### config.mk
export PLATFORM = asap7
export DESIGN_NAME = conv_encoder_framer_flat
export DESIGN_NICKNAME = d
export VERILOG_FILES = /design/src/rtl/viterbi_pkg.sv /design/src/rtl/conv_encoder_framer_if.sv /design/src/rtl/conv_enc_core.sv /design/src/rtl/conv_encoder_framer.sv /design/src/flat_wrapper.sv
export SDC_FILE = /design/constraint.sdc
export NUM_CORES = 1
export LEC_CHECK = 0
export BUFFER_PORTS_ARGS = -buffer_cell BUFx2_ASAP7_75t_R
export CORE_MARGIN = 1
export CORE_UTILIZATION = 59
export CORNER = BC
export CTS_BUF_LIST = BUFx2_ASAP7_75t_R BUFx4_ASAP7_75t_R BUFx8_ASAP7_75t_R
export DETAILED_ROUTE_END_ITERATION = 7
export PLACE_DENSITY_LB_ADDON = 0.15
export SKIP_LAST_GASP = 1
export SYNTH_ARGS = -nofsm -noshare
export SYNTH_HDL_FRONTEND = slang
export SYNTH_HIERARCHICAL = 1
export SYNTH_MINIMUM_KEEP_SIZE = 0
export SYNTH_SLANG_ARGS = --single-unit
### constraint.sdc
# times in ps, capacitances in fF
create_clock -name clk -period 261 [get_ports clk]
set_input_delay 52.2 -clock clk [delete_from_list [all_inputs] [get_ports clk]]
set_output_delay 52.2 -clock clk [all_outputs]
set_load 1 [all_outputs]
### src/rtl/viterbi_pkg.sv
// Shared parameters for the convolutional encoder framer and the decoder.
// Holds the frame geometry, the code generators and the framer FSM state
// encoding, so encoder and decoder always agree on the trellis.
package viterbi_pkg;

    localparam int FRAME_BITS = 62;                       // payload bits per frame
    localparam int K          = 3;                        // constraint length
    localparam logic [K-1:0] G0 = 3'b111;                 // sym_out[1]; MSB taps current bit
    localparam logic [K-1:0] G1 = 3'b101;                 // sym_out[0]; MSB taps current bit
    localparam int N_SYMS     = FRAME_BITS + K - 1;       // symbols per frame incl. tail
    localparam int CNT_W      = $clog2(FRAME_BITS + K);   // symbol counter width

    typedef enum logic [1:0] {
        ST_IDLE = 2'd0,
        ST_DATA = 2'd1,
        ST_TAIL = 2'd2
    } fsm_state_t;

endpackage

### src/rtl/conv_encoder_framer_if.sv
// Handshake bundle of the convolutional encoder framer.
//   in_valid/in_ready/data_in   : frame input handshake
//   sym_out/sym_valid/sym_ready : code symbol output handshake
//   sym_last                    : marks the final tail symbol
//   busy                        : framer is not idle
// modport master : the framer itself (drives ready/symbols)
// modport slave  : the environment (drives frames and sym_ready)
interface conv_encoder_framer_if;
    import viterbi_pkg::*;

    logic                  in_valid;
    logic                  in_ready;
    logic [FRAME_BITS-1:0] data_in;
    logic [1:0]            sym_out;
    logic                  sym_valid;
    logic                  sym_ready;
    logic                  sym_last;
    logic                  busy;

    modport master (
        input  in_valid, data_in, sym_ready,
        output in_ready, sym_out, sym_valid, sym_last, busy
    );

    modport slave (
        output in_valid, data_in, sym_ready,
        input  in_ready, sym_out, sym_valid, sym_last, busy
    );

endinterface

### src/rtl/conv_enc_core.sv
// K=3 rate-1/2 convolutional encoder core.
// Ports:
//   clk, reset : clock, synchronous active-low reset
//   en         : advance the encoder register with bit_in
//   clr        : clear the encoder register (wins over en)
//   bit_in     : current input bit b
//   sym        : {G0 parity, G1 parity} of {b, s}, combinational
module conv_enc_core
    import viterbi_pkg::*;
(
    input  logic       clk,
    input  logic       reset,
    input  logic       en,
    input  logic       clr,
    input  logic       bit_in,
    output logic [1:0] sym
);

    // s_q[K-2] holds the newest past bit, s_q[0] the oldest.
    logic [K-2:0] s_q;
    logic [K-2:0] s_d;
    logic [K-1:0] v;

    assign v   = {bit_in, s_q};
    assign sym = {^(v & G0), ^(v & G1)};

    always_comb begin
        s_d = s_q;
        if (clr) begin
            s_d = '0;
        end else if (en) begin
            s_d = {bit_in, s_q[K-2:1]};
        end
    end

    always_ff @(posedge clk) begin
        if (!reset) begin
            s_q <= '0;
        end else begin
            s_q <= s_d;
        end
    end

endmodule

### src/rtl/conv_encoder_framer.sv
// Convolutional encoder framer: accepts one FRAME_BITS-bit word per frame and
// emits FRAME_BITS+K-1 registered 2-bit code symbols, MSB first, followed by
// K-1 zero tail bits so the decoder trellis ends in state 0.
// Ports:
//   clk, reset : clock, synchronous active-low reset
//   bus        : conv_encoder_framer_if.master (frame in, symbols out, busy)
module conv_encoder_framer
    import viterbi_pkg::*;
(
    input  logic                  clk,
    input  logic                  reset,
    conv_encoder_framer_if.master bus
);

    fsm_state_t            state_q, state_d;
    logic [FRAME_BITS-1:0] shift_q, shift_d;
    logic [CNT_W-1:0]      cnt_q, cnt_d;
    logic [1:0]            sym_out_q, sym_out_d;
    logic                  sym_valid_q, sym_valid_d;
    logic                  sym_last_q, sym_last_d;
    logic                  in_ready_q, in_ready_d;
    logic                  busy_q, busy_d;

    logic                  load;      // produce the next symbol into the output register
    logic                  enc_clr;
    logic [1:0]            enc_sym;

    // The shift register fills with zeros, so once the payload is exhausted
    // its MSB supplies the tail bits without any extra muxing.
    conv_enc_core u_core (
        .clk    (clk),
        .reset  (reset),
        .en     (load),
        .clr    (enc_clr),
        .bit_in (shift_q[FRAME_BITS-1]),
        .sym    (enc_sym)
    );

    // cnt_q is the index of the symbol currently held in the output register.
    always_comb begin
        state_d     = state_q;
        shift_d     = shift_q;
        cnt_d       = cnt_q;
        sym_out_d   = sym_out_q;
        sym_valid_d = sym_valid_q;
        sym_last_d  = sym_last_q;
        load        = 1'b0;
        enc_clr     = 1'b0;

        unique case (state_q)
            ST_IDLE: begin
                if (bus.in_valid) begin
                    shift_d = bus.data_in;
                    cnt_d   = '0;
                    enc_clr = 1'b1;
                    state_d = ST_DATA;
                end
            end
            ST_DATA, ST_TAIL: begin
                if (!sym_valid_q) begin
                    // First cycle after accept: fill the empty output register.
                    load = 1'b1;
                end else if (bus.sym_ready) begin
                    if (cnt_q == CNT_W'(N_SYMS - 1)) begin
                        state_d     = ST_IDLE;
                        sym_valid_d = 1'b0;
                        sym_last_d  = 1'b0;
                        sym_out_d   = 2'b00;
                    end else begin
                        load  = 1'b1;
                        cnt_d = cnt_q + CNT_W'(1);
                        if (cnt_q == CNT_W'(FRAME_BITS - 1)) begin
                            state_d = ST_TAIL;
                        end
                    end
                end
            end
            default: state_d = ST_IDLE;
        endcase

        if (load) begin
            sym_out_d   = enc_sym;
            sym_valid_d = 1'b1;
            sym_last_d  = (cnt_d == CNT_W'(N_SYMS - 1));
            shift_d     = {shift_q[FRAME_BITS-2:0], 1'b0};
        end

        in_ready_d = (state_d == ST_IDLE);
        busy_d     = (state_d != ST_IDLE);
    end

    always_ff @(posedge clk) begin
        if (!reset) begin
            state_q     <= ST_IDLE;
            shift_q     <= '0;
            cnt_q       <= '0;
            sym_out_q   <= 2'b00;
            sym_valid_q <= 1'b0;
            sym_last_q  <= 1'b0;
            in_ready_q  <= 1'b1;
            busy_q      <= 1'b0;
        end else begin
            state_q     <= state_d;
            shift_q     <= shift_d;
            cnt_q       <= cnt_d;
            sym_out_q   <= sym_out_d;
            sym_valid_q <= sym_valid_d;
            sym_last_q  <= sym_last_d;
            in_ready_q  <= in_ready_d;
            busy_q      <= busy_d;
        end
    end

    assign bus.in_ready  = in_ready_q;
    assign bus.sym_out   = sym_out_q;
    assign bus.sym_valid = sym_valid_q;
    assign bus.sym_last  = sym_last_q;
    assign bus.busy      = busy_q;

endmodule

### src/flat_wrapper.sv
// flat-port wrapper written by rule: the top's interface ports become plain ports
module conv_encoder_framer_flat import viterbi_pkg::*;
  (clk, reset, bus_in_valid, bus_data_in, bus_sym_ready, bus_in_ready, bus_sym_out, bus_sym_valid, bus_sym_last, bus_busy);
  conv_encoder_framer_if bus_i ();
  input  logic clk;
  input  logic reset;
  input wire logic [$bits(bus_i.in_valid)-1:0] bus_in_valid;
  input wire logic [$bits(bus_i.data_in)-1:0] bus_data_in;
  input wire logic [$bits(bus_i.sym_ready)-1:0] bus_sym_ready;
  output wire logic [$bits(bus_i.in_ready)-1:0] bus_in_ready;
  output wire logic [$bits(bus_i.sym_out)-1:0] bus_sym_out;
  output wire logic [$bits(bus_i.sym_valid)-1:0] bus_sym_valid;
  output wire logic [$bits(bus_i.sym_last)-1:0] bus_sym_last;
  output wire logic [$bits(bus_i.busy)-1:0] bus_busy;
  assign bus_i.in_valid = bus_in_valid;
  assign bus_i.data_in = bus_data_in;
  assign bus_i.sym_ready = bus_sym_ready;
  assign bus_in_ready = bus_i.in_ready;
  assign bus_sym_out = bus_i.sym_out;
  assign bus_sym_valid = bus_i.sym_valid;
  assign bus_sym_last = bus_i.sym_last;
  assign bus_busy = bus_i.busy;
  conv_encoder_framer u_core (.clk(clk), .reset(reset), .bus(bus_i));
endmodule
==> results_dict.tcl, run 1 <==
set metrics [dict create \
    core_area_um2 95.0 \
    yosysWarnings 34 \
    drive_gt1_share_pct 46.5 \
    vias_per_cell 6.73 \
    grt_pass1_wl_um 1580 \
    critPathKind "reg -> reg" \
    cts.sinks 79 \
    syn_to_final_growth_pct 10.4 \
    finalClockSkew_ps 3.36 \
    wl_per_cell_um 1.66 \
    synth_xor_area_share_pct 1.20 \
    ys.flop_type "DFFHQNx1" \
    tns_ps 0 \
    grt_max_degree 68 \
    arrival_ps 286 \
    r2r-end "u_core/shift_q[42]$_SDFFE_PN0P_" \
    antenna_cells 0 \
    crit_fanout 61 \
    gp_congestion 0.533 \
    ant_nets 0 \
    pin_count 72 \
    dieArea_um2 140 \
    cts_tree "done" \
    relSlewSlack_pct 67.6 \
    postSynthCellCount 447 \
    synth.area.top_cells "DFFHQNx1 (40%), AND2x2 (20%), AO221x1 (16%)" \
    initial_core_util_pct 60.0 \
    crit_required_ps 300 \
    die_x_um 11.8 \
    drc 0 \
    setup_viol 0 \
    ir_drop_mv 4.27 \
    synth_fp_nets 513 \
    synthAdderAreaFrac_pct 0 \
    holdPathEnd "u_core/shift_q[0]$_SDFFE_PP0P_" \
    synth_top_area_share_pct 40.4 \
    htree_levels 3 \
    grt.overflow.total 0 \
    grt_pass1_vias 3779 \
    min_from "bus_data_in[0]" \
    period_needed_ps 247 \
    synthSimpleGateAreaFrac_pct 27.0 \
    fmax_mhz 4050 \
    synth_async_sr_flop_share_pct 0 \
    min_path_cells 3 \
    routed_wl_um 963 \
    power_leakage_nw 37.5 \
    synth_most_common_cell "AND2x2" \
    synth-seq-cells 79 \
    fp.dieH_um 11.8 \
    cts_setup_buffers 0 \
    ctsResizeCount 0 \
    io_buffers 71 \
    min_path_type "in -> reg" \
    synthesis.area_um2 57.0 \
    drv_cap 0 \
    ys_top_cells_by_count "AND2x2 (128), DFFHQNx1 (79), INVx1 (74), AO221x1 (61), BUFx2 (18)" \
    clk_pin_slew_ps 26 \
    worst_pin_slew_ps 104 \
    r2r_cells 6 \
    yosysSeqAreaShare_pct 40.4 \
    period_share_pct 94.5 \
    grt_usage_pct 8.63 \
    firstDrtPassIters 4 \
    cts.path.max_buffers 2 \
    reg2reg_slack_ps 14 \
    design_area_um2 63.0 \
    powerDensity_nw_per_um2 16000 \
    final_nets 569 \
    synth_comb_area_leader "simple AND/OR/NAND/NOR gates" \
    cts_root_buf "BUFx2" \
    place_area_um2 61.8 \
    finalHoldViolCount 0 \
    cts_buffers 9 \
    vias 3897 \
    first_iter_violations 194 \
    timing.rr.start "u_core/state_q[1]$_SDFF_PN0_" \
    cp-start-kind "flip-flop" \
    place.detailed.hpwl_um 650 \
    synth_top_area_cell "DFFHQNx1" \
    clk_latency_ps 46 \
    row_count 36 \
    slew_violations 0 \
    crit_path_end_kind "flip-flop" \
    status "complete, no violations" \
    synth-compound-area-share_pct 20.1 \
    synth_cell_types 35 \
    syn_avg_cell_area_um2 0.128 \
    cts_hold_buf 0 \
    grt_setup_unrepaired "no" \
]
==> power breakdown <==
part | internal [mW] | switching (mW) | total [mW]
clock | 0.0836 | 0.148 | 0.231
combinational | 0.131 | 0.120 | 0.251
sequential | 0.511 | 0.0135 | 0.524
total | 0.726 | 0.282 | 1.01
==> flip-flops by register name, summed over array words and instances (netlist names) <==
name	cells
u_core/bus.busy	1
u_core/bus.in_ready	1
u_core/bus.sym_last	1
u_core/bus.sym_out	2
u_core/bus.sym_valid	1
u_core/cnt_q	7
u_core/shift_q	62
u_core/state_q	2
u_core/u_core/s_q	2
==> metal layers <==
metal	vias up	share of wire [%]	global-route usage (%)	wire length, um
M3	221	46	16.5	439
M5	0	4.7	3.40	45
M7	-	0	0	0
M1	1594	-	-	-
M2	2029	41	19.7	397
M6	0	0	0	0
M4	53	8.4	2.82	81
==> final cells by class <==
cell class	count	area [um2]
clock inverter	1	0.0583
timing repair buffer	75	5.58
sequential	79	23.0
multi-input combinational	261	27.6
fill	542	32.0
clock buffer	14	1.12
inverter	77	3.46
tap	72	2.10
==> kinds of logic after synthesis <==
group                  Yosys count
flip-flops                      79
XOR/XNOR                         4
AO/OA/AOI/OAI                   85
buffers and inverters          107
AND/OR/NAND/NOR                172
==> critical path, stage by stage (launching register included) <==
cell,delay (ps)
DFFHQNx1,58
XOR2x1,33
NAND2x1,14
OA21x2,26
AND2x4,36
AO221x1,33
AND2x2,15
==> metrics by stage <==
step	power (mW)	hold slack [ps]	worst slack [ps]	instances	utilization, %
finish	1.01	27.8	14.3	579	66.3
detailed placement	0.793	50.8	23.8	564	65.0
floorplan	0.774	50.1	53.8	447	-
global route	1.04	24.2	11.9	579	66.3
global placement	0.791	50.8	28.4	564	65.0
CTS	1.01	26.7	27.3	579	66.3
==> cell usage in the layout (no fill, tap or decap), drive strengths merged <==
cell / instances
AND2: 129
AND3: 9
AND4: 4
AND5: 1
AO21: 8
AO22: 2
AO221: 61
AO32: 1
AOI21: 2
AOI22: 1
BUF: 89
DFFHQN: 79
INV: 78
NAND2: 6
NOR2: 9
NOR3: 1
OA21: 3
OA211: 4
OAI21: 3
OR2: 3
OR3: 7
OR4: 2
OR5: 1
XNOR2: 3
XOR2: 1
==> worst max-delay path by stage <==
stage / from / end / cells after the start
floorplan: u_core/state_q[0]$_SDFF_PN0_ / u_core/bus.sym_last$_SDFFE_PN0P_ / 7
global placement: u_core/state_q[1]$_SDFF_PN0_ / u_core/shift_q[30]$_SDFFE_PN0P_ / 6
detailed placement: u_core/state_q[1]$_SDFF_PN0_ / u_core/shift_q[51]$_SDFFE_PN0P_ / 6
CTS: u_core/state_q[1]$_SDFF_PN0_ / u_core/shift_q[22]$_SDFFE_PN0P_ / 6
global route: u_core/state_q[1]$_SDFF_PN0_ / u_core/shift_q[42]$_SDFFE_PN0P_ / 7
finish: u_core/state_q[1]$_SDFF_PN0_ / u_core/shift_q[42]$_SDFFE_PN0P_ / 6
(Power assumes the default switching activity.)
==> run 2, diff against run 1 <==
--- a/config.mk
+++ b/config.mk
@@ -11,8 +11,10 @@
 export CORNER = BC
 export CTS_BUF_LIST = BUFx2_ASAP7_75t_R BUFx4_ASAP7_75t_R BUFx8_ASAP7_75t_R
 export DETAILED_ROUTE_END_ITERATION = 7
+export GPL_TIMING_DRIVEN = 0
 export PLACE_DENSITY_LB_ADDON = 0.15
 export SKIP_LAST_GASP = 1
+export SLEW_MARGIN = 20
 export SYNTH_ARGS = -nofsm -noshare
 export SYNTH_HDL_FRONTEND = slang
 export SYNTH_HIERARCHICAL = 1
==> run 2 against run 1 <==
  * Worst setup slack better by 24 ps
  * Die area unchanged
  * Total power up 2.0%
  * Global-route usage up 0.43 points
  * Critical path type unchanged
  * Combinational power up 12%
  * Register-to-register slack better by 24 ps
  * Via count up 3.6%
  * Largest power group unchanged
  * Non-clock buffer count up 26
  * Final area up 4.0%
  * Critical endpoint is now u_core/shift_q[49]$_SDFFE_PN0P_
  * Sequential share of layout area down 1.4 points
  * Routed wire length up 3.5%
==> results_dict.tcl, run 2 (synthesis results as in run 1) <==
set metrics [dict create \
    syn_to_final_growth_pct 14.7 \
    tns_ps 0 \
    firstDrtPassIters 4 \
    use_m2_pct 20.9 \
    use_m3_pct 17.4 \
    pin_count 72 \
    p_total_mw 1.03 \
    dieArea_um2 140 \
    crit_fanout 10 \
    vias_per_cell 6.66 \
    htree_levels 3 \
    row_count 36 \
    core_area_um2 95.0 \
    grt.overflow.total 0 \
    die_x_um 11.8 \
    routed_wl_um 997 \
    vias 4036 \
    grt_pass1_vias 3992 \
    cts_tree "done" \
    crit_path_end_kind "flip-flop" \
    cts_root_buf "BUFx2" \
    largest_reg_flops 62 \
    finish.utilization_pct 68.9 \
    first_iter_violations 168 \
    grtUsagem4_pct 2.30 \
    ir_drop_mv 5.18 \
    antenna_cells 0 \
    final_nets 595 \
    min_path_type "in -> reg" \
    status "complete, no violations" \
    drc 0 \
    io_buffers 71 \
    grt_usage_pct 9.07 \
    design_area_um2 65.4 \
    grt_setup_unrepaired "no" \
    ctsResizeCount 0 \
    period_needed_ps 223 \
    fp.dieH_um 11.8 \
    grt_max_degree 14 \
    reg_top3 "u_core/shift_q: 62 flops, u_core/cnt_q: 7 flops" \
    clk_latency_ps 47 \
    finalHoldViolCount 0 \
    fin_cells 606 \
    cts_setup_buffers 0 \
    wl_per_cell_um 1.65 \
    cts.sinks 79 \
    top_register "u_core/shift_q" \
    relSlewSlack_pct 84.0 \
    cts_hold_buf 0 \
    pre_cts_slack_ps 40.4 \
    clk_pin_slew_ps 28 \
    place.detailed.hpwl_um 742 \
    place_area_um2 64.3 \
    powerDensity_nw_per_um2 15700 \
    final_common_cell "AND2x2" \
    drive_gt1_share_pct 49.3 \
    hold_ws_ps 19.9 \
    power_leakage_nw 39.6 \
    grt_pass1_wl_um 1660 \
    cts.path.max_buffers 2 \
    fillerInstances 523 \
    grt-busiest-layer "M2" \
    ant_nets 0 \
    critPathKind "reg -> reg" \
    cp-start-kind "flip-flop" \
    final_cell_mix "AND2x2 (128), BUFx2 (101), DFFHQNx1 (79)" \
    finalClockSkew_ps 4.11 \
    slew_violations 0 \
    setup_ws_ps 38.3 \
    initial_core_util_pct 60.0 \
    cts_buffers 9 \
    dp_cells 590 \
    crit_required_ps 300 \
    arrival_ps 261 \
    worst_pin_slew_ps 51.3 \
    fmax_mhz 4490 \
    drv_cap 0 \
    period_share_pct 85.3 \
    setup_viol 0 \
    gp_congestion 0.540 \
]
==> run 2: changes by cell type in the layout (fill, tap and decap cells not counted) <==
cell	previous run	this run
BUFx12f	0	1
BUFx2	84	101
BUFx8	1	0
BUFx3	3	4
BUFx6f	1	7
INVx3	0	2
INVx2	3	4
==> run 2: layout make-up <==
cell class / count / area [um2] / share of cell area [%]
well taps: 72 / 2.10 / 3.21
plain buffers: 30 / 2.95 / 4.50
multi-input cells: 261 / 27.6 / 42.2
clock inverters: 4 / 0.262 / 0.401
repair buffers: 71 / 5.18 / 7.91
inverters: 77 / 3.46 / 5.28
clock buffers: 12 / 0.875 / 1.34
flip-flops and latches: 79 / 23.0 / 35.2
==> run 2: where the power goes <==
group,switching (mW),internal [mW]
Clock,0.155,0.0672
Sequential,0.0135,0.511
Combinational,0.128,0.153
==> run 2: metal layers <==
metal | part of all wire (%) | wire length [um]
M3 | 46 | 456
M4 | 8.7 | 87
M2 | 40 | 401
M7 | 0 | 0
M6 | 0 | 0
M5 | 5.1 | 51
==> run 2: worst paths after layout <==
check	slack, ps	cells after the start	startpoint	endpoint
setup / recovery	38	7	u_core/state_q[0]$_SDFF_PN0_	u_core/shift_q[49]$_SDFFE_PN0P_
setup reg to reg	38	7	u_core/state_q[0]$_SDFF_PN0_	u_core/shift_q[49]$_SDFFE_PN0P_
hold / removal	20	2	reset	u_core/u_core/s_q[1]$_SDFFE_PP0P_
hold reg to reg	50	2	u_core/bus.sym_last$_SDFFE_PN0P_	u_core/bus.sym_last$_SDFFE_PN0P_
==> run 2: worst max-delay path, cell delays in order (launching register included) <==
cell,delay (ps)
DFFHQNx1,54
XOR2x1,34
NAND2x1,14
OA21x2,26
AND2x4,21
BUFx2,23
AO221x1,22
AND2x2,15
